===== src/rtl/serial_subtractor.sv =====
// Bit-serial unsigned subtractor: one full-subtractor cell, LSB first.
// Ports: Clk, Rst_n, Start, A, B in; Busy, Done, Diff, Borrow out.
module serial_subtractor #(
  parameter int WIDTH = 8
) (
  input  logic             Clk,
  input  logic             Rst_n,
  input  logic             Start,
  input  logic [WIDTH-1:0] A,
  input  logic [WIDTH-1:0] B,
  output logic             Busy,
  output logic             Done,
  output logic [WIDTH-1:0] Diff,
  output logic             Borrow
);

  localparam int CW = $clog2(WIDTH) + 1;

  typedef enum logic [1:0] {
    IDLE  = 2'd0,
    SHIFT = 2'd1,
    DONE  = 2'd2
  } state_t;

  state_t           state_q;
  state_t           state_d;
  logic [WIDTH-1:0] a_q;
  logic [WIDTH-1:0] b_q;
  logic [WIDTH-1:0] res_q;
  logic [CW-1:0]    cnt_q;
  logic             br_q;
  logic             load;
  logic             last;
  logic             d;
  logic             br_n;

  assign last = (cnt_q == CW'(WIDTH - 1));
  assign d    = a_q[0] ^ b_q[0] ^ br_q;
  assign br_n = (~a_q[0] & b_q[0])
              | (~(a_q[0] ^ b_q[0]) & br_q);

  always_comb begin
    state_d = state_q;
    load    = 1'b0;
    unique case (state_q)
      IDLE: begin
        if (Start) begin
          state_d = SHIFT;
          load    = 1'b1;
        end
      end
      SHIFT: begin
        if (last) state_d = DONE;
      end
      DONE: begin
        if (Start) begin
          state_d = SHIFT;
          load    = 1'b1;
        end else begin
          state_d = IDLE;
        end
      end
      default: state_d = IDLE;
    endcase
  end

  always_ff @(posedge Clk or negedge Rst_n) begin
    if (!Rst_n) begin
      state_q <= IDLE;
      Busy    <= 1'b0;
      Done    <= 1'b0;
    end else begin
      state_q <= state_d;
      Busy    <= (state_d == SHIFT);
      Done    <= (state_d == DONE);
    end
  end

  always_ff @(posedge Clk or negedge Rst_n) begin
    if (!Rst_n) begin
      a_q    <= '0;
      b_q    <= '0;
      res_q  <= '0;
      cnt_q  <= '0;
      br_q   <= 1'b0;
      Diff   <= '0;
      Borrow <= 1'b0;
    end else if (load) begin
      a_q   <= A;
      b_q   <= B;
      res_q <= '0;
      cnt_q <= '0;
      br_q  <= 1'b0;
    end else if (state_q == SHIFT) begin
      a_q   <= {1'b0, a_q[WIDTH-1:1]};
      b_q   <= {1'b0, b_q[WIDTH-1:1]};
      res_q <= {d, res_q[WIDTH-1:1]};
      cnt_q <= cnt_q + 1'b1;
      br_q  <= br_n;
      // final bit goes straight to the output
      if (last) begin
        Diff   <= {d, res_q[WIDTH-1:1]};
        Borrow <= br_n;
      end
    end
  end

endmodule

===== config.mk =====
export PLATFORM = ihp-sg13g2
export DESIGN_NAME = serial_subtractor
export DESIGN_NICKNAME = d
export VERILOG_FILES = /design/src/rtl/serial_subtractor.sv
export SDC_FILE = /design/constraint.sdc
export NUM_CORES = 1
export LEC_CHECK = 0
export BUFFER_PORTS_ARGS = -buffer_cell sg13g2_buf_2
export CORE_MARGIN = 17
export CORE_UTILIZATION = 40
export CTS_BUF_LIST = sg13g2_buf_4
export CTS_CLUSTER_SIZE = 6
export DETAILED_ROUTE_END_ITERATION = 8
export GPL_ROUTABILITY_DRIVEN = 0
export HOLD_SLACK_MARGIN = 0.12
export SLEW_MARGIN = 15
export SYNTH_ARGS = -nofsm -noshare
export SYNTH_HDL_FRONTEND = slang
export SYNTH_SLANG_ARGS = --single-unit

===== constraint.sdc =====
create_clock -name Clk -period 2.4 [get_ports Clk]
set_input_delay 0.36 -clock Clk [delete_from_list [all_inputs] [get_ports Clk]]
set_output_delay 0.36 -clock Clk [all_outputs]
set_load 0.02 [all_outputs]

==> results.json, run 1 <==
{
  "status": "finished clean",
  "drc": 0,
  "clock_path_buffers": 2,
  "nets": 200,
  "hpwl_um": 3660,
  "drt_iter0_markers": 46,
  "synth_cell_types": 22,
  "start_util_pct": 42.5,
  "rr_worst_depth": 4,
  "route.metal3.wl_um": 2280,
  "root_buffer": "buf_4",
  "grt_antenna_before_repair": 0,
  "drive_above_1_share_pct": 22.8,
  "wirelength_um": 4900,
  "rows": 22,
  "synth_seq_cells": 39,
  "grt_max_degree": 9,
  "num_vias": 1086,
  "rrSetupSlack_ns": 1.19,
  "io_pins": 30,
  "worstReg2RegEnd": "a_q[6]$_DFFE_PN0P_",
  "n_tap_cell": 0,
  "tritoncts": "done",
  "crit_arrival_ns": 1.32,
  "cp.required_ns": 2.51,
  "viasPerCell": 6.03,
  "numPortBuffers": 29,
  "gr-total-overflow": 0,
  "worstSetupEndpoint": "a_q[6]$_DFFE_PN0P_",
  "clk_latency_ns": 0.23,
  "postSynthCellCount": 135,
  "grt_pass1_wl_um": 8000,
  "finalSetupTns_ns": 0,
  "vdd_drop_max_mv": 3.86,
  "synth_most_common_cell": "dfrbpq_1",
  "ctsHoldBuffers": 0,
  "use_metal4_pct": 0,
  "netlist_area_mm2": 0.00311,
  "area_delta_synth_final_pct": 13.6,
  "drv_fanout": 0,
  "htreeDepth": 3,
  "rsz0062_at_grt": "false",
  "finalSetupViolations": 0,
  "gr-usage-metal2_pct": 12.4,
  "cts_resized": 0,
  "ys_top_cells_by_area": "dfrbpq_1 62%, mux2_1 19%, o21ai_1 4.1%",
  "grtUsageTotal_pct": 5.12,
  "hold_viol": 0,
  "wl_metal4_um": 7,
  "grt_pass1_vias": 1238,
  "ant_nets": 0,
  "max_cap_violations": 0,
  "fin_crit_sh_pct": 50.3,
  "rr_startpoint": "state_q[0]$_DFF_PN0_",
  "dieArea_mm2": 0.0149,
  "critPathCaptureType": "flip-flop",
  "placeableCoreArea_mm2": 0.00730,
  "startpoint": "state_q[0]$_DFF_PN0_",
  "cts_buffers": 9,
  "dr.pass1.iters": 3,
  "power_density_mw_per_mm2": 652,
  "path_class": "flip-flop to flip-flop",
  "cts.sinks": 39,
  "die_w_um": 122,
  "power.leakage_nw": 257,
  "hold_class": "flip-flop to flip-flop",
  "skew_ns": 0.00349,
  "period_needed_ns": 1.21,
  "hold_depth": 2,
  "postCtsSetupRepairBufs": 0,
  "synth_common_cells": "39 x dfrbpq_1, 33 x mux2_1, 14 x o21ai_1",
  "yosys.area.top_type": "dfrbpq_1",
  "num_antenna_cells": 0,
  "chipHeight_um": 122,
  "fin_util_pct": 48.3,
  "synth_fp_nets": 154,
  "top_usage_layer": "Metal2",
  "cts.clk_slew.worst_paths_ns": 0.04,
  "use_metal3_pct": 8.52,
  "critPathLaunchType": "flip-flop",
  "worst_slew_pin_slew_ns": 0.392,
  "crit_path_max_fanout": 8,
  "routedWlPerCell_um": 27.2,
  "synthFlopType": "dfrbpq_1",
  "syn_area_per_cell_um2": 23.0,
  "seq_area_frac_synth_pct": 61.5,
  "drv_slew": 0,
  "max_slew_margin_pct": 84.4,
  "fmax_ghz": 0.829,
  "post-synth-top-area-fraction_pct": 61.5,
  "drt-metal2-wl_um": 2610,
  "ys_warn_count": 1
}
[metrics by stage]
stage / instances / power, mW / hold slack, ns / area [um2] / setup WS [ns]
2_1_floorplan: 135 / 1.86 / 0.267 / 3110 / 1.43
3_3_place_gp: 170 / 2.02 / 0.288 / 3390 / 1.10
3_5_place_dp: 170 / 2.04 / 0.285 / 3390 / 1.07
4_1_cts: 180 / 2.32 / 0.281 / 3530 / 1.18
5_1_grt: 180 / 2.42 / 0.269 / 3530 / 1.08
6_report: 180 / 2.30 / 0.294 / 3530 / 1.19
[cells by family after synthesis]
| kind of cell | count (synthesis) | share of synthesized area (%) |
|---|---|---|
| flip-flops | 39 | 61.5 |
| multiplexers | 33 | 19.3 |
| XOR/XNOR | 4 | 1.87 |
| AO/OA/AOI/OAI | 20 | 6.19 |
| buffers and inverters | 14 | 3.68 |
| AND/OR/NAND/NOR | 25 | 7.48 |
[state kept, by name (all words and copies together), names as in the netlist, 4 cells and up]
signal and flops:
Diff 8, a_q 8, b_q 8, res_q 7
cnt_q 4
[report_power, final]
part           switching [mW]  internal (mW)
logic                   0.294          0.344
registers               0.107           1.28
clock network           0.138          0.138
[layout by cell type (no fill, tap or decap), drive strengths merged, types with 3 or more instances in the layout]
cell / instances
inv: 9
nand3: 4
mux2: 33
xnor2: 3
buf: 50
dfrbpq: 39
nand2: 9
nor2: 3
o21ai: 14
[routing by layer]
metal | vias to the layer above | share of wire, %
Metal5 | - | 0
Metal4 | 0 | 0.14
Metal3 | 2 | 47
Metal2 | 493 | 53
Metal1 | 591 | -
[worst min path at each step]
stage	slack (ns)	from	end
final	0.29	res_q[1]$_DFFE_PN0P_	res_q[1]$_DFFE_PN0P_
after global placement	0.29	res_q[1]$_DFFE_PN0P_	res_q[1]$_DFFE_PN0P_
after global routing	0.27	A[7]	a_q[7]$_DFFE_PN0P_
after CTS	0.28	A[7]	a_q[7]$_DFFE_PN0P_
after floorplan	0.27	res_q[1]$_DFFE_PN0P_	res_q[1]$_DFFE_PN0P_
after detailed placement	0.29	res_q[1]$_DFFE_PN0P_	res_q[1]$_DFFE_PN0P_
[layout make-up]
type | instances | area [um2]
multi-input combinational | 82 | 1080
fill | 407 | 3780
clock inverter | 1 | 5.44
clock buffer | 9 | 131
inverter | 8 | 49.0
timing repair buffer | 41 | 350
sequential | 39 | 1910
[worst max-delay path, cell delays in order (launching register included)]
cell and delay, ns:
dfrbpq_1 0.24, nand2b_1 0.15, buf_1 0.22, buf_1 0.27, mux2_1 0.21
No activity file was read; power rests on OpenSTA's default activity.
==> run 2: changes to the inputs <==
==> constraint.sdc (replaced) <==
create_clock -name Clk -period 1.1 [get_ports Clk]
set_input_delay 0.165 -clock Clk [delete_from_list [all_inputs] [get_ports Clk]]
set_output_delay 0.165 -clock Clk [all_outputs]
set_load 0.02 [all_outputs]
==> run 2 against run 1 <==
Effect of this change: combinational power increased by 130%; global-route usage increased by 0.12 points; core utilization increased by 3.5 points; via count increased by 1.8%; design area increased by 7.3%; count of clock-buffer cells in the layout unchanged; largest power group unchanged; power increased by 120%; critical path type unchanged; sequential cell count unchanged; first-iteration DRC count decreased by 30%; hold slack got worse by 0.16 ns; wire length increased by 5.6%; cell count increased by 9.4%.
==> results.json, run 2 (synthesis results as in run 1) <==
{
  "drive_above_1_share_pct": 23.9,
  "drc": 0,
  "placeableCoreArea_mm2": 0.00730,
  "routedWlPerCell_um": 26.3,
  "num_vias": 1106,
  "grt_pass1_vias": 1236,
  "status": "finished clean",
  "chipHeight_um": 122,
  "grt_pass1_wl_um": 8060,
  "final_common_cell": "dfrbpq_1",
  "gr-total-overflow": 0,
  "clock_path_buffers": 2,
  "start_util_pct": 42.5,
  "multi_input_comb_area_mm2": 0.00109,
  "cts.clk_slew.worst_paths_ns": 0.04,
  "finalSetupTns_ns": 0,
  "dieArea_mm2": 0.0149,
  "timing.hold.ws_ns": 0.133,
  "final_cell_mix": "39 x dfrbpq_1, 33 x mux2_1, 32 x buf_2, 14 x o21ai_1",
  "power.leakage_nw": 246,
  "dp_cells": 174,
  "fin_util_pct": 51.8,
  "rows": 22,
  "layout.cells.non_filler": 197,
  "area_delta_synth_final_pct": 21.8,
  "max_cap_violations": 0,
  "fin_crit_sh_pct": 93.5,
  "grt_max_degree": 9,
  "fin_area_mm2": 0.00378,
  "hold_viol": 0,
  "drv_slew": 0,
  "critPathCaptureType": "flip-flop",
  "worst_slew_pin_slew_ns": 0.228,
  "crit_path_max_fanout": 8,
  "critPathLaunchType": "flip-flop",
  "htreeDepth": 3,
  "n_tap_cell": 0,
  "cp.required_ns": 1.21,
  "ant_nets": 0,
  "fmax_ghz": 0.973,
  "max_slew_margin_pct": 90.9,
  "path_class": "flip-flop to flip-flop",
  "seqCellArea_mm2": 0.00191,
  "io_pins": 30,
  "grt_antenna_before_repair": 0,
  "numPortBuffers": 29,
  "dr.pass1.iters": 4,
  "skew_ns": 0.00495,
  "drt_iter0_markers": 32,
  "clk_latency_ns": 0.23,
  "hold_class": "primary input to flip-flop",
  "drv_fanout": 0,
  "viasPerCell": 5.61,
  "rsz0062_at_grt": "false",
  "layout_top_registers": "Diff: 8 flops, a_q: 8 flops, b_q: 8 flops",
  "crit_arrival_ns": 1.14,
  "cts_buffers": 9,
  "cts.sinks": 39,
  "power_density_mw_per_mm2": 1340,
  "num_antenna_cells": 0,
  "period_needed_ns": 1.03,
  "total_power_mw": 5.09,
  "die_w_um": 122,
  "fillCellCount": 395,
  "finalSetupViolations": 0,
  "postCtsSetupRepairBufs": 0,
  "dpl_cell_area_mm2": 0.00342,
  "worst_slack_ns": 0.0719,
  "pre_cts_ws_ns": 0.0433,
  "wirelength_um": 5170,
  "tritoncts": "done",
  "grtUsageTotal_pct": 5.24,
  "root_buffer": "buf_4",
  "hpwl_um": 3860,
  "nets": 217,
  "vdd_drop_max_mv": 10.8
}
[run 2: changes by cell type in the layout (fill, tap and decap cells not counted), sizes merged]
cell,delta
buf,+4
dlygate4sd3,+13
[run 2: critical path, cell delays in order (launching register included)]
cell      delay, ns
dfrbpq_1       0.22
nand2b_2       0.14
buf_1          0.22
mux2_1         0.22
mux2_1         0.12
[run 2: routing by layer]
metal	part of all wire, %	vias to the layer above	global-route usage, %	routed length [um]
Metal3	43	8	8.08	2230
Metal2	56	472	13.3	2890
Metal1	-	626	-	-
Metal4	1.1	0	0.160	56
Metal5	0	-	0	0
[run 2: area by class of cell]
class / count / share of cell area, %
clock buffer: 9 / 3.45
clock inverter: 1 / 0.144
inverter: 8 / 1.29
multi-input combinational: 82 / 28.9
sequential: 39 / 50.5
timing repair buffer: 58 / 15.8
[run 2: timing repair]
action | CTS | global route
setup endpoints to repair | 0 | 17
gates resized for setup | 0 | 4
endpoints found under the hold margin | 5 | 8
hold buffers | 5 | 8
[run 2: final timing paths]
path / start / to / slack [ns] / cells after the start
max in group asynchronous: Rst_n / res_q[2]$_DFFE_PN0P_ / 0.63 / 3
min in group asynchronous: Rst_n / res_q[5]$_DFFE_PN0P_ / 0.28 / 2
worst max-delay path: Done$_DFF_PN0_ / b_q[2]$_DFFE_PN0P_ / 0.07 / 4
worst min-delay path: B[2] / b_q[2]$_DFFE_PN0P_ / 0.13 / 2
worst max register to register: Done$_DFF_PN0_ / b_q[2]$_DFFE_PN0P_ / 0.07 / 4
worst min register to register: res_q[1]$_DFFE_PN0P_ / res_q[1]$_DFFE_PN0P_ / 0.30 / 2
[run 2: report_power, final]
part	internal (mW)	switching (mW)
clock	0.302	0.304
sequential	2.79	0.248
combinational	0.795	0.652
==> run 3: changes to the inputs <==
--- a/config.mk
+++ b/config.mk
@@ -13,6 +13,7 @@
 export DETAILED_ROUTE_END_ITERATION = 8
 export GPL_ROUTABILITY_DRIVEN = 0
 export HOLD_SLACK_MARGIN = 0.12
+export RECOVER_POWER = 25
 export SLEW_MARGIN = 15
 export SYNTH_ARGS = -nofsm -noshare
 export SYNTH_HDL_FRONTEND = slang
==> run 3 against run 2 <==
Effect of this change: combinational power about the same; worst setup slack got worse by 0.0068 ns; non-clock buffer count stayed put; sequential cell count did not move; largest cell class unchanged; register-to-register slack is essentially flat; highest routed layer is now Metal5.
==> results.json, run 3 (synthesis results as in run 1) <==
{
  "status": "finished clean",
  "use_metal4_pct": 0.160,
  "tritoncts": "done",
  "grt_pass1_vias": 1236,
  "root_buffer": "buf_4",
  "io_pins": 30,
  "gr-usage-metal2_pct": 13.3,
  "critPathTopFamily": "simple AND/OR/NAND/NOR gates",
  "clk_latency_ns": 0.23,
  "fmax_ghz": 0.966,
  "cts_buffers": 9,
  "cts.sinks": 39,
  "grt_max_degree": 9,
  "slowest_delay_ns": 0.30,
  "dr.pass1.iters": 4,
  "use_metal3_pct": 8.08,
  "n_tap_cell": 0,
  "finalSetupViolations": 0,
  "power.leakage_nw": 246,
  "final_common_cell": "dfrbpq_1",
  "drv_slew": 0,
  "min_from": "B[2]",
  "grt_pass1_wl_um": 8060,
  "worst_slew_pin_slew_ns": 0.228,
  "crit_path_max_fanout": 8,
  "htreeDepth": 3,
  "crit_slowest_cell": "or3_2",
  "max_slew_margin_pct": 90.9,
  "grtUsageTotal_pct": 5.24,
  "grt_antenna_before_repair": 0,
  "wl_metal4_um": 50,
  "skew_ns": 0.00513,
  "power_density_mw_per_mm2": 1350,
  "seq_power_share_pct": 59.6,
  "rrSetupSlack_ns": 0.07,
  "multi_input_comb_area_mm2": 0.00109,
  "viasPerCell": 5.73,
  "layout_top_registers": "Diff: 8 flops, a_q: 8 flops, b_q: 8 flops",
  "die_w_um": 122,
  "rr_worst_depth": 4,
  "wirelength_um": 5180,
  "critPathCaptureType": "flip-flop",
  "numPortBuffers": 29,
  "rsz0062_at_grt": "false",
  "min_to": "b_q[2]$_DFFE_PN0P_",
  "placeableCoreArea_mm2": 0.00730,
  "drc": 0,
  "hpwl_um": 3860,
  "route.metal3.wl_um": 2250,
  "chipHeight_um": 122,
  "ant_nets": 0,
  "drt-metal2-wl_um": 2860,
  "hold_depth": 2,
  "cp.required_ns": 1.21,
  "postCtsSetupRepairBufs": 0,
  "hold_viol": 0,
  "hold_class": "primary input to flip-flop",
  "dieArea_mm2": 0.0149,
  "power_switching_mw": 1.20,
  "drv_fanout": 0,
  "crit_arrival_ns": 1.14,
  "gr-total-overflow": 0,
  "cts.clk_slew.worst_paths_ns": 0.04,
  "power_frac_comb_pct": 28.5,
  "finalSetupTns_ns": 0,
  "nets": 217,
  "p_clk_share_pct": 11.9,
  "path_class": "flip-flop to flip-flop",
  "num_antenna_cells": 0,
  "start_util_pct": 42.5,
  "drive_above_1_share_pct": 22.8,
  "num_vias": 1129,
  "rows": 22,
  "area_delta_synth_final_pct": 21.7,
  "clock_path_buffers": 2,
  "rr_startpoint": "state_q[0]$_DFF_PN0_",
  "worstReg2RegEnd": "Diff[0]$_DFFE_PN0P_",
  "seqCellArea_mm2": 0.00191,
  "final_cell_mix": "39 x dfrbpq_1, 33 x mux2_1, 30 x buf_2, 15 x buf_1, 14 x o21ai_1",
  "top_usage_layer": "Metal2",
  "crit_buf_inv": 1,
  "p_int_mw": 3.89,
  "max_cap_violations": 0,
  "routedWlPerCell_um": 26.3,
  "period_needed_ns": 1.03,
  "total_power_mw": 5.09,
  "fin_crit_sh_pct": 94.1,
  "vdd_drop_max_mv": 10.8,
  "critPathLaunchType": "flip-flop",
  "drt_iter0_markers": 27,
  "fillCellCount": 396,
  "swShare_pct": 23.6,
  "crit_chain": "nand2b_2 > or3_2 > inv_4 > mux2_1"
}
## run 3: cell types whose count changed in the layout (fill, tap and decap cells not counted)
| cell | change |
|---|---|
| buf_1 | +2 |
| buf_2 | -2 |
## run 3: layout make-up
class	count	share of cell area, %
Sequential cell	39	50.5
Multi-Input combinational cell	82	28.9
Timing Repair Buffer	58	15.7
Clock buffer	9	3.45
Inverter	8	1.30
Clock inverter	1	0.144
## run 3: power groups by stage
stage          logic [mW]  clock network (mW)  registers (mW)
2_1_floorplan       0.979                   0            3.08
3_3_place_gp         1.39                   0            3.04
3_5_place_dp         1.41                   0            3.07
4_1_cts              1.44               0.629            3.04
5_1_grt              1.60               0.685            3.09
6_report             1.45               0.606            3.03
## run 3: repair_timing
item,in CTS,in global routing
resized for setup,0,4
hold buffers,5,8
endpoints found under the hold margin,5,8
endpoints found under the setup margin,0,17
## run 3: worst max path at each step
stage,to,startpoint,cells past startpoint
2_1_floorplan,a_q[4]$_DFFE_PN0P_,state_q[0]$_DFF_PN0_,4
3_3_place_gp,cnt_q[0]$_DFFE_PN0P_,state_q[0]$_DFF_PN0_,4
3_5_place_dp,b_q[4]$_DFFE_PN0P_,state_q[0]$_DFF_PN0_,3
4_1_cts,b_q[2]$_DFFE_PN0P_,state_q[0]$_DFF_PN0_,3
5_1_grt,b_q[2]$_DFFE_PN0P_,Done$_DFF_PN0_,4
6_report,Diff[0]$_DFFE_PN0P_,state_q[0]$_DFF_PN0_,4
## run 3: per-stage QoR
step                utilization [%]  hold WS [ns]  std cells  instance area (um2)  setup slack [ns]
detailed placement             46.9         0.292        174                 3420            0.0433
CTS                            49.9         0.120        189                 3640            0.0244
finish                         51.8         0.132        197                 3780            0.0651
global placement               46.9         0.289        174                 3420            0.0699
floorplan                         -         0.261        135                 3110             0.148
global route                   51.8         0.122        197                 3780           0.00276
## run 3: per-layer routing
layer / share of wire, % / vias to the layer above
Metal1: - / 625
Metal2: 55 / 484
Metal3: 44 / 12
Metal4: 0.97 / 8
Metal5: 0.35 / -
